### config.mk
export PLATFORM = ihp-sg13g2
export DESIGN_NAME = packetmon_64
export DESIGN_NICKNAME = d
export VERILOG_FILES = /design/src/rtl/packetgen_pkg.sv /design/src/rtl/packetmon_64_sat_counter.sv /design/src/rtl/packetmon_64.sv
export SDC_FILE = /design/constraint.sdc
export NUM_CORES = 1
export LEC_CHECK = 0
export BUFFER_PORTS_ARGS = -buffer_cell sg13g2_buf_2
export CAP_MARGIN = 20
export CORE_ASPECT_RATIO = 1.25
export CORE_MARGIN = 20
export CORE_UTILIZATION = 51
export DETAILED_ROUTE_END_ITERATION = 10
export HOLD_SLACK_MARGIN = 0.05
export PLACE_DENSITY = 0.74
export SLEW_MARGIN = 10
export SYNTH_ARGS = -nofsm -noshare
export SYNTH_HDL_FRONTEND = slang
export SYNTH_HIERARCHICAL = 1
export SYNTH_SLANG_ARGS = --single-unit
### constraint.sdc
create_clock -name clk -period 8.6 [get_ports clk]
set_input_delay 0.86 -clock clk [delete_from_list [all_inputs] [get_ports clk]]
set_output_delay 0.86 -clock clk [all_outputs]
set_load 0.02 [all_outputs]
### src/rtl/packetgen_pkg.sv
// Shared definitions for the packet monitor: FSM encoding, Ethernet header
// byte offsets and small keep-mask helpers.
package packetgen_pkg;

  typedef enum logic [1:0] {
    HDR0 = 2'd0,
    HDR1 = 2'd1,
    BODY = 2'd2
  } state_t;

  localparam int unsigned BEAT_BYTES  = 8;
  localparam int unsigned MAC_BYTES   = 6;
  localparam int unsigned DMAC_OFF    = 0;
  localparam int unsigned ETYPE_OFF   = DMAC_OFF + 2 * MAC_BYTES;
  localparam int unsigned PAYLOAD_OFF = ETYPE_OFF + 2;
  localparam int unsigned MIN_LEN     = PAYLOAD_OFF;
  localparam int unsigned LEN_WIDTH   = 16;

  function automatic logic [3:0] popcount8(input logic [7:0] k);
    logic [3:0] c;
    c = 4'd0;
    for (int i = 0; i < 8; i++) c = c + 4'(k[i]);
    return c;
  endfunction

  // True when the set bits form one run starting at bit 0 (empty included).
  function automatic logic keep_contig(input logic [7:0] k);
    return (k & (k + 8'd1)) == 8'd0;
  endfunction

endpackage

### src/rtl/packetmon_64_sat_counter.sv
// Saturating accumulator: adds inc_val when inc_en, sticks at all-ones.
module sat_counter #(
  parameter int unsigned WIDTH     = 32,
  parameter int unsigned INC_WIDTH = 1
) (
  input  logic                 clk,
  input  logic                 rst_n,
  input  logic                 inc_en,
  input  logic [INC_WIDTH-1:0] inc_val,
  output logic [WIDTH-1:0]     count
);

  localparam int unsigned SUM_W = ((WIDTH > INC_WIDTH) ? WIDTH : INC_WIDTH) + 1;

  logic [SUM_W-1:0] sum;

  assign sum = SUM_W'(count) + SUM_W'(inc_val);

  always_ff @(posedge clk or negedge rst_n) begin
    if (!rst_n) begin
      count <= '0;
    end else if (inc_en) begin
      count <= (|sum[SUM_W-1:WIDTH]) ? '1 : sum[WIDTH-1:0];
    end
  end

endmodule

### src/rtl/packetmon_64.sv
// Per-flow Ethernet frame monitor on a 64-bit AXI-Stream sink: classifies
// frames by destination MAC, checks fill, length and keep format, counts.
module packetmon_64
  import packetgen_pkg::*;
#(
  parameter int unsigned             N_FLOWS   = 4,
  parameter logic [48*N_FLOWS-1:0]   D_MACS    = {48'hABCDEF000001, 48'hABCDEF000002,
                                                  48'hABCDEF000003, 48'hABCDEF000004},
  parameter logic [11*N_FLOWS-1:0]   SIZES     = {11'd192, 11'd192, 11'd192, 11'd192},
  parameter logic [8*N_FLOWS-1:0]    PAYLOADS  = {8'hAA, 8'hBB, 8'hCC, 8'hDD},
  parameter int unsigned             CNT_WIDTH = 32
) (
  input  logic                           clk,
  input  logic                           rst_n,
  input  logic [63:0]                    s_axis_tdata,
  input  logic [7:0]                     s_axis_tkeep,
  input  logic                           s_axis_tvalid,
  input  logic                           s_axis_tlast,
  output logic [N_FLOWS*CNT_WIDTH-1:0]   pkt_cnt,
  output logic [N_FLOWS*CNT_WIDTH-1:0]   byte_cnt,
  output logic [N_FLOWS*CNT_WIDTH-1:0]   err_cnt,
  output logic [CNT_WIDTH-1:0]           unmatched_cnt,
  output logic                           frame_done
);

  localparam int unsigned FLOW_W = (N_FLOWS > 1) ? $clog2(N_FLOWS) : 1;

  state_t               state_q, state_d;
  logic [LEN_WIDTH-1:0] len_q, len_new;
  logic [LEN_WIDTH:0]   len_sum;
  logic                 err_q, match_q;
  logic [FLOW_W-1:0]    flow_q;

  logic [3:0]           popcnt;
  logic [47:0]          hdr_mac;
  logic                 hdr_match, cur_match;
  logic [FLOW_W-1:0]    hdr_flow, cur_flow;
  logic [10:0]          exp_size;
  logic [7:0]           exp_pay;
  logic                 fmt_bad, pay_bad, err_all;
  logic                 end_frame, short_frame;
  logic                 good_inc, bad_inc, unmatched_inc;

  always_ff @(posedge clk or negedge rst_n) begin
    if (!rst_n) state_q <= HDR0;
    else        state_q <= state_d;
  end

  // Beat classification, frame verdict and next state.
  always_comb begin
    state_d   = state_q;
    popcnt    = popcount8(s_axis_tkeep);
    len_sum   = {1'b0, len_q} + (LEN_WIDTH+1)'(popcnt);
    len_new   = len_sum[LEN_WIDTH] ? '1 : len_sum[LEN_WIDTH-1:0];

    hdr_mac = '0;
    for (int b = 0; b < int'(MAC_BYTES); b++) begin
      hdr_mac[8*(int'(MAC_BYTES)-1-b) +: 8] = s_axis_tdata[8*(int'(DMAC_OFF)+b) +: 8];
    end

    hdr_match = 1'b0;
    hdr_flow  = '0;
    for (int i = int'(N_FLOWS) - 1; i >= 0; i--) begin
      if (hdr_mac == D_MACS[48*i +: 48]) begin
        hdr_match = 1'b1;
        hdr_flow  = FLOW_W'(i);
      end
    end

    cur_match = (state_q == HDR0) ? hdr_match : match_q;
    cur_flow  = (state_q == HDR0) ? hdr_flow  : flow_q;

    exp_size = '0;
    exp_pay  = '0;
    for (int i = 0; i < int'(N_FLOWS); i++) begin
      if (cur_flow == FLOW_W'(i)) begin
        exp_size = SIZES[11*i +: 11];
        exp_pay  = PAYLOADS[8*i +: 8];
      end
    end

    fmt_bad = s_axis_tlast ? !keep_contig(s_axis_tkeep) : (s_axis_tkeep != 8'hFF);

    // Fill starts at frame byte 14: lanes 6..7 of beat 1, every body lane.
    pay_bad = 1'b0;
    for (int l = 0; l < int'(BEAT_BYTES); l++) begin
      if (s_axis_tkeep[l] && (s_axis_tdata[8*l +: 8] != exp_pay) &&
          ((state_q == BODY) ||
           ((state_q == HDR1) && (l >= int'(PAYLOAD_OFF) - int'(BEAT_BYTES))))) begin
        pay_bad = 1'b1;
      end
    end

    err_all       = err_q | fmt_bad | pay_bad | (len_new != LEN_WIDTH'(exp_size));
    end_frame     = s_axis_tvalid & s_axis_tlast;
    short_frame   = len_new < LEN_WIDTH'(MIN_LEN);
    unmatched_inc = end_frame & (short_frame | ~cur_match);
    good_inc      = end_frame & ~short_frame & cur_match & ~err_all;
    bad_inc       = end_frame & ~short_frame & cur_match &  err_all;

    if (s_axis_tvalid) begin
      if (s_axis_tlast) begin
        state_d = HDR0;
      end else begin
        case (state_q)
          HDR0:    state_d = HDR1;
          HDR1:    state_d = BODY;
          default: state_d = BODY;
        endcase
      end
    end
  end

  always_ff @(posedge clk or negedge rst_n) begin
    if (!rst_n) begin
      len_q      <= '0;
      err_q      <= 1'b0;
      match_q    <= 1'b0;
      flow_q     <= '0;
      frame_done <= 1'b0;
    end else begin
      frame_done <= end_frame;
      if (s_axis_tvalid) begin
        if (s_axis_tlast) begin
          len_q   <= '0;
          err_q   <= 1'b0;
          match_q <= 1'b0;
        end else begin
          len_q <= len_new;
          err_q <= err_q | fmt_bad | pay_bad;
          if (state_q == HDR0) begin
            flow_q  <= hdr_flow;
            match_q <= hdr_match;
          end
        end
      end
    end
  end

  for (genvar g = 0; g < int'(N_FLOWS); g++) begin : g_flow
    logic hit;
    assign hit = (cur_flow == FLOW_W'(g));

    sat_counter #(.WIDTH(CNT_WIDTH), .INC_WIDTH(1)) u_pkt (
      .clk(clk), .rst_n(rst_n), .inc_en(good_inc & hit), .inc_val(1'b1),
      .count(pkt_cnt[g*CNT_WIDTH +: CNT_WIDTH])
    );

    sat_counter #(.WIDTH(CNT_WIDTH), .INC_WIDTH(LEN_WIDTH)) u_byte (
      .clk(clk), .rst_n(rst_n), .inc_en(good_inc & hit), .inc_val(len_new),
      .count(byte_cnt[g*CNT_WIDTH +: CNT_WIDTH])
    );

    sat_counter #(.WIDTH(CNT_WIDTH), .INC_WIDTH(1)) u_err (
      .clk(clk), .rst_n(rst_n), .inc_en(bad_inc & hit), .inc_val(1'b1),
      .count(err_cnt[g*CNT_WIDTH +: CNT_WIDTH])
    );
  end

  sat_counter #(.WIDTH(CNT_WIDTH), .INC_WIDTH(1)) u_unmatched (
    .clk(clk), .rst_n(rst_n), .inc_en(unmatched_inc), .inc_val(1'b1),
    .count(unmatched_cnt)
  );

endmodule

==> impl_metrics.tcl, run 1 <==
set metrics [dict create \
    drv_cap 0 \
    leakagePower_nw 2750 \
    grt_setup_unrepaired "no" \
    crit_required_ps 8760 \
    die_w_um 319 \
    min_from "g_flow[1].u_byte/count[20]$_DFFE_PN0P_" \
    fin_crit_ps 5580 \
    tap_cells 0 \
    ir_drop_uv 2710 \
    avgSynthCellArea_sq_um 15.7 \
    routed_via_density 6.65 \
    numPortBuffers 492 \
    ios 493 \
    min_path_type "reg -> reg" \
    grtUsageTotal 0.116 \
    wire_per_inst_um 29.9 \
    rr_worst_depth 23 \
    netlist_top_cells_count "dfrbpq_1 (439), nand2_1 (314), o21ai_1 (301), a21oi_1 (215), nand3_1 (193)" \
    path_class "in -> reg" \
    clock_sinks 439 \
    cp_max_fo 8 \
    holdPathEnd "g_flow[1].u_byte/count[20]$_DFFE_PN0P_" \
    ys_seq_area_frac 0.432 \
    drive_above_1_share 0.157 \
    arrival_ps 5740 \
    start_util 0.519 \
    grt_pass1_wl_um 174000 \
    synth-simple-area-share 0.286 \
    r2r-end "g_flow[3].u_byte/count[5]$_DFFE_PN0P_" \
    cts_tree "built" \
    synth_mux_area_frac 0.0500 \
    drv_fanout 0 \
    cts.repair.resized 0 \
    synth_cells 3173 \
    antenna_cells 0 \
    fill_cells 5118 \
    cp_slowest_cell "a221oi_1" \
    critPathLaunch "s_axis_tkeep[3]" \
    dp.cells 3763 \
    core_sq_mm 0.0959 \
    pwr-share-clk 0.332 \
    area_growth_pct 14.5 \
    relSlewSlack 0.770 \
    dr.pass1.iters 5 \
    slew_viol_final 0 \
    finalWirelength_um 114000 \
    synth_top_area_frac 0.432 \
    critical_path.max_stage_delay_ps 410 \
    clock_tree.htree_level_count 3 \
    drc 0 \
    setup_violations 0 \
    ys_seq_elements 439 \
    worst_slack_ps 3020 \
    layout.nets 3905 \
    fin_cells 3829 \
    totalPowerFinal_mw 5.11 \
    hold_buffers 0 \
    synth_comb_area_leader "simple AND/OR/NAND/NOR gates" \
    synth_area_sq_mm 0.0498 \
    clkLatencyLatePin_ps 300 \
    dieArea_sq_mm 0.124 \
    antenna_found_initial 0 \
    yosysMostFrequentCell "dfrbpq_1" \
    drt_iter0_markers 1270 \
    finalHoldViolations 0 \
    gp_congestion 0.630 \
    tightest_slew_ps 576 \
    clk_path_buf_depth 3 \
    dp_hpwl_um 90500 \
    swShare 0.198 \
    synth-xor-area-share 0.0455 \
    startpoint_type "input pin" \
    max_freq_mhz 179 \
    outcome "complete, no violations" \
    synth_compound_area_frac 0.131 \
    p_int_mw 4.10 \
    r2r-start "len_q[0]$_DFFE_PN0P_" \
    skew_ps 9.38 \
    clkTransAtPathRegs_ps 20 \
    seqPwrFrac 0.542 \
    synthFlopType "dfrbpq_1" \
    cts_setup_buffers 0 \
    power.density_mw_per_mm2 89.7 \
    holdPathStages 2 \
    numCtsBuffers 64 \
    pre_cts_slack_ps 2810 \
    grt_pass1_vias 24677 \
    grt.overflow.total 0 \
    row_count 91 \
    reg2reg_setup_slack_ps 3570 \
    worstSetupEndpointType "register" \
    synth_largest_area_cell "dfrbpq_1" \
    synthDistinctLibCells 37 \
    grt_max_degree 9 \
    cts_root_buf "buf_16" \
    p_comb_frac 0.126 \
    period_share 0.649 \
    vias 25446 \
    ant_nets 0 \
    synth_warnings 16 \
    die_y_um 389 \
    tns_ps 0 \
    synth_area_leaders "dfrbpq_1 (43%), o21ai_1 (5.5%), mux2_1 (5.0%)" \
    switchingPower_mw 1.01 \
]
==> area by class of cell <==
cell class / count / area (sq um) / share of cell area
multi-input combinational: 2436 / 25500 / 0.447
timing repair buffer: 695 / 5940 / 0.104
inverter: 157 / 855 / 0.0150
clock buffer: 65 / 2950 / 0.0517
sequential: 439 / 21500 / 0.377
tie: 36 / 261 / 0.00458
clock inverter: 1 / 5.44 / 0.0000955
==> how the worst max path moves through the flow <==
stage               cells past startpoint                                      to  slack [ps]
global placement                       25   g_flow[3].u_byte/count[7]$_DFFE_PN0P_        2950
finish                                 25   g_flow[3].u_byte/count[5]$_DFFE_PN0P_        3020
global route                           25   g_flow[3].u_byte/count[1]$_DFFE_PN0P_        2550
detailed placement                     25   g_flow[3].u_byte/count[5]$_DFFE_PN0P_        2810
floorplan                              27  g_flow[0].u_byte/count[25]$_DFFE_PN0P_        3760
CTS                                    25   g_flow[3].u_byte/count[5]$_DFFE_PN0P_        3140
==> routing by layer <==
metal	up-vias	share of wire	wire [um]	track usage
Metal3	688	0.48	54600	0.197
Metal5	-	0.0010	117	0
Metal2	11713	0.49	55900	0.272
Metal1	13023	-	-	-
Metal4	22	0.034	3850	0.00271
==> flip-flops by register name, indices dropped and copies added (netlist names) <==
signal	count
frame_done	1
flow_q	2
err_q	1
u_unmatched/count	32
g_flow.u_pkt/count	128
g_flow.u_byte/count	128
len_q	16
match_q	1
state_q	2
g_flow.u_err/count	128
==> critical path, delay by kind of cell <==
kind / cells / cell delay [ps]
compound gates: 10 / 2240
buf+inv: 6 / 1090
mux: 1 / 190
simple gates: 8 / 1360
==> cells by family (layout without fill, tap and decap cells) <==
group,after synthesis,count (layout)
flops,439,439
mux,137,137
xor+xnor,156,156
simple gates,1481,1481
other cells,1,36
compound gates,662,662
buf+inv,297,918
==> power by group through the flow <==
| stage | logic, mW | registers, mW | clock network (mW) |
|---|---|---|---|
| floorplan | 0.475 | 2.79 | 0 |
| global placement | 0.633 | 2.79 | 0 |
| detailed placement | 0.642 | 2.79 | 0 |
| CTS | 0.643 | 2.77 | 1.71 |
| global route | 0.719 | 2.77 | 1.78 |
| finish | 0.645 | 2.77 | 1.70 |
==> per-stage QoR <==
step            util  hold slack, ps  cell area, sq um
5_1_grt        0.594             313             57000
6_report       0.594             289             57000
3_5_place_dp   0.564             286             54100
3_3_place_gp   0.564             282             54100
4_1_cts        0.594             295             57000
2_1_floorplan      -             269             50000
==> cells in the final DEF (no fill, tap or decap), drive strengths merged <==
| master | n |
|---|---|
| nand3 | 193 |
| nor4 | 53 |
| and4 | 83 |
| nor3 | 119 |
| mux2 | 137 |
| and2 | 143 |
| nor2b | 37 |
| o21ai | 301 |
| or4 | 12 |
| nand2b | 32 |
| inv | 158 |
| nor2 | 154 |
| nand3b | 19 |
| xnor2 | 122 |
| a21oi | 219 |
| tiehi | 36 |
| a22oi | 54 |
| nand2 | 314 |
| or2 | 30 |
| or3 | 29 |
| dfrbpq | 439 |
| and3 | 123 |
| a21o | 55 |
| nand4 | 140 |
| xor2 | 34 |
| a221oi | 33 |
| buf | 760 |
No activity file was read; power rests on OpenSTA's default activity.
==> run 2, diff against run 1 <==
==> constraint.sdc (replaced) <==
create_clock -name clk -period 5.4 [get_ports clk]
set_input_delay 0.54 -clock clk [delete_from_list [all_inputs] [get_ports clk]]
set_output_delay 0.54 -clock clk [all_outputs]
set_load 0.02 [all_outputs]
==> run 2 against run 1 <==
  * Die area did not move
  * First-iteration DRC count rose by 26%
  * Critical endpoint is now g_flow[3].u_byte/count[2]$_DFFE_PN0P_
  * Clock power rose by 59%
  * Largest power group unchanged
==> impl_metrics.tcl, run 2 (synthesized netlist as in run 1, its figures left out) <==
set metrics [dict create \
    dr_wl_metal3_um 55100 \
    period_share 0.894 \
    cts_root_buf "buf_16" \
    grt_pass1_vias 24390 \
    grt_max_degree 9 \
    crit_required_ps 5560 \
    reg2reg_setup_slack_ps 720 \
    crit_end "g_flow[3].u_byte/count[2]$_DFFE_PN0P_" \
    drv_cap 0 \
    vias 25419 \
    dr.pass1.iters 5 \
    gp_congestion 0.627 \
    tightest_slew_ps 541 \
    antenna_cells 0 \
    finalHoldViolations 0 \
    antenna_found_initial 0 \
    fin_cells 3843 \
    swShare 0.199 \
    max_freq_mhz 207 \
    r2r-start "len_q[0]$_DFFE_PN0P_" \
    worstSetupEndpointType "register" \
    dp.cells 3777 \
    clock_sinks 439 \
    die_y_um 389 \
    drc 0 \
    tap_cells 0 \
    holdPathStages 2 \
    cts.repair.resized 0 \
    grtUsageTotal 0.116 \
    drive_above_1_share 0.159 \
    finalWirelength_um 115000 \
    ios 493 \
    r2r-end "g_flow[3].u_byte/count[2]$_DFFE_PN0P_" \
    clkTransAtPathRegs_ps 30 \
    ir_drop_uv 9880 \
    reg.largest.list "g_flow.u_byte/count (128), g_flow.u_err/count (128), g_flow.u_pkt/count (128)" \
    relSlewSlack 0.784 \
    fin_crit_ps 4830 \
    min_path_type "reg -> reg" \
    row_count 91 \
    regArea_sq_mm 0.0215 \
    wl_metal4_um 3680 \
    mostFrequentLayoutCells "buf_2 (500), dfrbpq_1 (439), nand2_1 (314)" \
    area_growth_pct 14.8 \
    clkLatencyLatePin_ps 290 \
    wire_per_inst_um 29.8 \
    fill_cells 5143 \
    grt_pass1_wl_um 173000 \
    dieArea_sq_mm 0.124 \
    power.density_mw_per_mm2 143 \
    path_class "in -> reg" \
    hold_buffers 0 \
    clk_path_buf_depth 3 \
    numCtsBuffers 64 \
    pwr-share-clk 0.331 \
    dpl-instance-area_sq_mm 0.0542 \
    arrival_ps 4990 \
    totalPowerFinal_mw 8.18 \
    routed_via_density 6.61 \
    cts_setup_buffers 0 \
    skew_ps 10.2 \
    drt_iter0_markers 1596 \
    drv_fanout 0 \
    numPortBuffers 492 \
    dp_hpwl_um 90700 \
    grt.overflow.total 0 \
    switchingPower_mw 1.63 \
    slew_viol_final 0 \
    p_int_mw 6.55 \
    outcome "complete, no violations" \
    cp_max_fo 8 \
    startpoint_type "input pin" \
    drt-metal2-wl_um 55600 \
    cts_tree "built" \
    multi_input_area_sq_mm 0.0255 \
    core_sq_mm 0.0959 \
    seqPwrFrac 0.540 \
    final_common_cell "buf_2" \
    grt_setup_unrepaired "no" \
    clock_tree.htree_level_count 3 \
    design_area_sq_mm 0.0571 \
    leakagePower_nw 2730 \
    rr_worst_depth 22 \
    tns_ps 0 \
    die_w_um 319 \
    start_util 0.519 \
    setup_violations 0 \
    critPathLaunch "s_axis_tkeep[3]" \
    p_comb_frac 0.129 \
    ant_nets 0 \
    layout.nets 3919 \
]
## run 2: cell types whose count changed in the layout (fill, tap and decap cells not counted), sizes merged
| cell | previous run | this run |
|---|---|---|
| buf | 760 | 774 |
## run 2: worst min-delay path by stage
| stage | slack [ps] | to | start |
|---|---|---|---|
| floorplan | 270 | match_q$_DFFE_PN0P_ | match_q$_DFFE_PN0P_ |
| global placement | 280 | g_flow[0].u_byte/count[25]$_DFFE_PN0P_ | g_flow[0].u_byte/count[25]$_DFFE_PN0P_ |
| detailed placement | 290 | match_q$_DFFE_PN0P_ | match_q$_DFFE_PN0P_ |
| global route | 310 | g_flow[0].u_byte/count[25]$_DFFE_PN0P_ | g_flow[0].u_byte/count[25]$_DFFE_PN0P_ |
| CTS | 290 | match_q$_DFFE_PN0P_ | match_q$_DFFE_PN0P_ |
| finish | 290 | match_q$_DFFE_PN0P_ | match_q$_DFFE_PN0P_ |
## run 2: through the flow
step	setup WS (ps)	utilization	hold slack (ps)
after detailed placement	409	0.565	285
after CTS	747	0.596	292
after global routing	341	0.596	307
after floorplan	880	-	269
final	571	0.596	287
after global placement	548	0.565	283
## run 2: power groups by stage
stage               combinational [mW]  clock, mW  sequential, mW
floorplan                        0.756          0            4.45
global placement                  1.03          0            4.45
detailed placement                1.04          0            4.45
CTS                               1.05       2.73            4.42
global route                      1.16       2.85            4.42
finish                            1.06       2.70            4.42
## run 2: final cells by class
class / count / share of cell area
flip-flops and latches: 439 / 0.376
clock inverters: 1 / 0.0000953
tie cells: 36 / 0.00457
repair buffers: 709 / 0.106
inverters: 157 / 0.0150
clock buffers: 65 / 0.0516
multi-input cells: 2436 / 0.446
## run 2: layer usage
| metal | part of all wire | GRT usage | up-vias |
|---|---|---|---|
| Metal1 | - | - | 13057 |
| Metal2 | 0.49 | 0.271 | 11724 |
| Metal3 | 0.48 | 0.197 | 628 |
| Metal4 | 0.032 | 0.000644 | 10 |
| Metal5 | 0.0011 | 0 | - |
## run 2: critical path: stages
cell,delay (ps)
buf_2,90
buf_1,180
nor4_1,90
a221oi_1,100
and4_1,240
mux2_1,200
a221oi_1,200
nand4_1,220
a221oi_1,250
buf_1,190
and2_1,160
nor2b_1,160
a21oi_1,300
buf_1,220
or2_1,170
o21ai_1,70
nor4_1,80
a221oi_1,260
a21oi_2,140
a221oi_1,470
nor2_2,250
buf_1,210
o21ai_1,130
a22oi_1,90
==> run 3, diff against run 2 <==
--- a/config.mk
+++ b/config.mk
@@ -9,10 +9,10 @@
 export CAP_MARGIN = 20
 export CORE_ASPECT_RATIO = 1.25
 export CORE_MARGIN = 20
-export CORE_UTILIZATION = 51
+export CORE_UTILIZATION = 55
 export DETAILED_ROUTE_END_ITERATION = 10
 export HOLD_SLACK_MARGIN = 0.05
-export PLACE_DENSITY = 0.74
+export PLACE_DENSITY = 0.79
 export SLEW_MARGIN = 10
 export SYNTH_ARGS = -nofsm -noshare
 export SYNTH_HDL_FRONTEND = slang
==> constraint.sdc (replaced) <==
create_clock -name clk -period 4.9 [get_ports clk]
set_input_delay 0.49 -clock clk [delete_from_list [all_inputs] [get_ports clk]]
set_output_delay 0.49 -clock clk [all_outputs]
set_load 0.02 [all_outputs]
==> run 3 against run 2 <==
  * Sequential share of layout area fell by 0.13 points
  * Clock skew rose by 4.1 ps
  * First-iteration DRC count fell by 12%
  * Largest power group unchanged
  * Largest cell class unchanged
  * Critical path type unchanged
  * Clock power increased by 10%
==> impl_metrics.tcl, run 3 (synthesized netlist as in run 1, its figures left out) <==
set metrics [dict create \
    relSlewSlack 0.781 \
    design_area_sq_mm 0.0573 \
    start_util 0.557 \
    holdPathStages 2 \
    path_class "in -> reg" \
    finalHoldViolations 0 \
    numCtsBuffers 64 \
    fin_crit_ps 4600 \
    r2r-end "g_flow[0].u_byte/count[30]$_DFFE_PN0P_" \
    clk_path_buf_depth 3 \
    arrival_ps 4770 \
    min_from "match_q$_DFFE_PN0P_" \
    totalPowerFinal_mw 8.98 \
    drt_iter0_markers 1411 \
    cts.repair.resized 0 \
    die_w_um 309 \
    grt.overflow.total 0 \
    core_sq_mm 0.0894 \
    wire_per_inst_um 29.3 \
    fill_cells 4521 \
    clock_tree.htree_level_count 3 \
    drv_fanout 0 \
    cts_setup_buffers 0 \
    grt_setup_unrepaired "no" \
    tightest_slew_ps 550 \
    ios 493 \
    cp_max_fo 8 \
    reg2reg_setup_slack_ps 490 \
    tns_ps 0 \
    startpoint_type "input pin" \
    layout.nets 3945 \
    dp_hpwl_um 90400 \
    cts_tree "built" \
    r2r-start "len_q[0]$_DFFE_PN0P_" \
    dieArea_sq_mm 0.116 \
    drv_cap 0 \
    antenna_found_initial 0 \
    crit_required_ps 5070 \
    setup_violations 0 \
    outcome "complete, no violations" \
    drive_above_1_share 0.160 \
    area_growth_pct 15.2 \
    clkTransAtPathRegs_ps 30 \
    leakagePower_nw 2340 \
    mostFrequentLayoutCells "buf_2 (508), dfrbpq_1 (439), nand2_1 (314)" \
    final_common_cell "buf_2" \
    period_share 0.939 \
    ant_nets 0 \
    grt_pass1_vias 24447 \
    skew_ps 14.3 \
    clkLatencyLatePin_ps 300 \
    power.density_mw_per_mm2 157 \
    holdPathEnd "match_q$_DFFE_PN0P_" \
    row_count 88 \
    min_path_type "reg -> reg" \
    slew_viol_final 0 \
    hold_buffers 0 \
    dr.pass1.iters 5 \
    post-route-util 0.641 \
    grt_pass1_wl_um 172000 \
    tap_cells 0 \
    finalWirelength_um 113000 \
    die_y_um 376 \
    grt_max_degree 9 \
    routed_via_density 6.63 \
    gp_congestion 0.622 \
    clock_sinks 439 \
    reg.largest.list "g_flow.u_byte/count (128), g_flow.u_err/count (128), g_flow.u_pkt/count (128)" \
    max_freq_mhz 217 \
    antenna_cells 0 \
    dpl-instance-area_sq_mm 0.0544 \
    drc 0 \
    numPortBuffers 492 \
    cts_root_buf "buf_16" \
    worstSetupEndpointType "register" \
    ir_drop_uv 3260 \
    grtUsageTotal 0.123 \
    vias 25635 \
    rr_worst_depth 23 \
]
[run 3: worst max path at each step]
stage,start,end,slack (ps),depth (start not counted)
finish,s_axis_tkeep[3],g_flow[0].u_byte/count[30]$_DFFE_PN0P_,300,25
CTS,s_axis_tkeep[3],g_flow[0].u_byte/count[30]$_DFFE_PN0P_,420,25
floorplan,s_axis_tkeep[3],g_flow[0].u_byte/count[25]$_DFFE_PN0P_,430,27
detailed placement,s_axis_tkeep[3],g_flow[0].u_byte/count[30]$_DFFE_PN0P_,50,25
global placement,s_axis_tkeep[3],g_flow[1].u_byte/count[21]$_DFFE_PN0P_,170,25
global route,s_axis_tkeep[3],g_flow[0].u_byte/count[30]$_DFFE_PN0P_,2,26
[run 3: per-stage QoR]
stage                     hold slack (ps)  instances  setup slack, ps
after global placement                284       3803              174
after global routing                  314       3869             2.32
after floorplan                       269       3208              430
after detailed placement              284       3803             49.2
after CTS                             297       3869              415
final                                 297       3869              299
[run 3: critical path: stages]
cell and delay (ps):
buf_2 120, buf_1 160, nor2_1 100, a221oi_1 140, and4_1 230, mux2_1 190
a221oi_1 190, nand4_1 210, a221oi_1 170, buf_1 190, and4_1 240, and2_1 140
nor2_1 60, o21ai_1 330, buf_8 180, buf_1 80, nor2_1 60, nor4_1 280
o21ai_1 120, a21oi_1 100, a221oi_1 180, nor4_2 190, buf_1 210, nand3_1 190
mux2_1 190
[run 3: metal layers]
metal,GRT usage,up-vias,wire length (um),part of all wire
Metal1,-,13128,-,-
Metal2,0.292,11751,56000,0.49
Metal3,0.205,742,53400,0.47
Metal4,0.00108,14,3830,0.034
Metal5,0,-,122,0.0011
[run 3: where the power goes]
part / switching (mW) / internal, mW
Clock: 1.04 / 1.93
Combinational: 0.700 / 0.446
Sequential: 0.0357 / 4.83
Total: 1.78 / 7.20
[run 3: final cells by class]
cell class	instances	area, sq um	share of cell area
multi-input combinational	2436	25500	0.445
inverter	157	855	0.0149
tie	36	261	0.00456
clock inverter	1	5.44	0.0000949
timing repair buffer	735	6270	0.109
clock buffer	65	2950	0.0514
sequential	439	21500	0.375
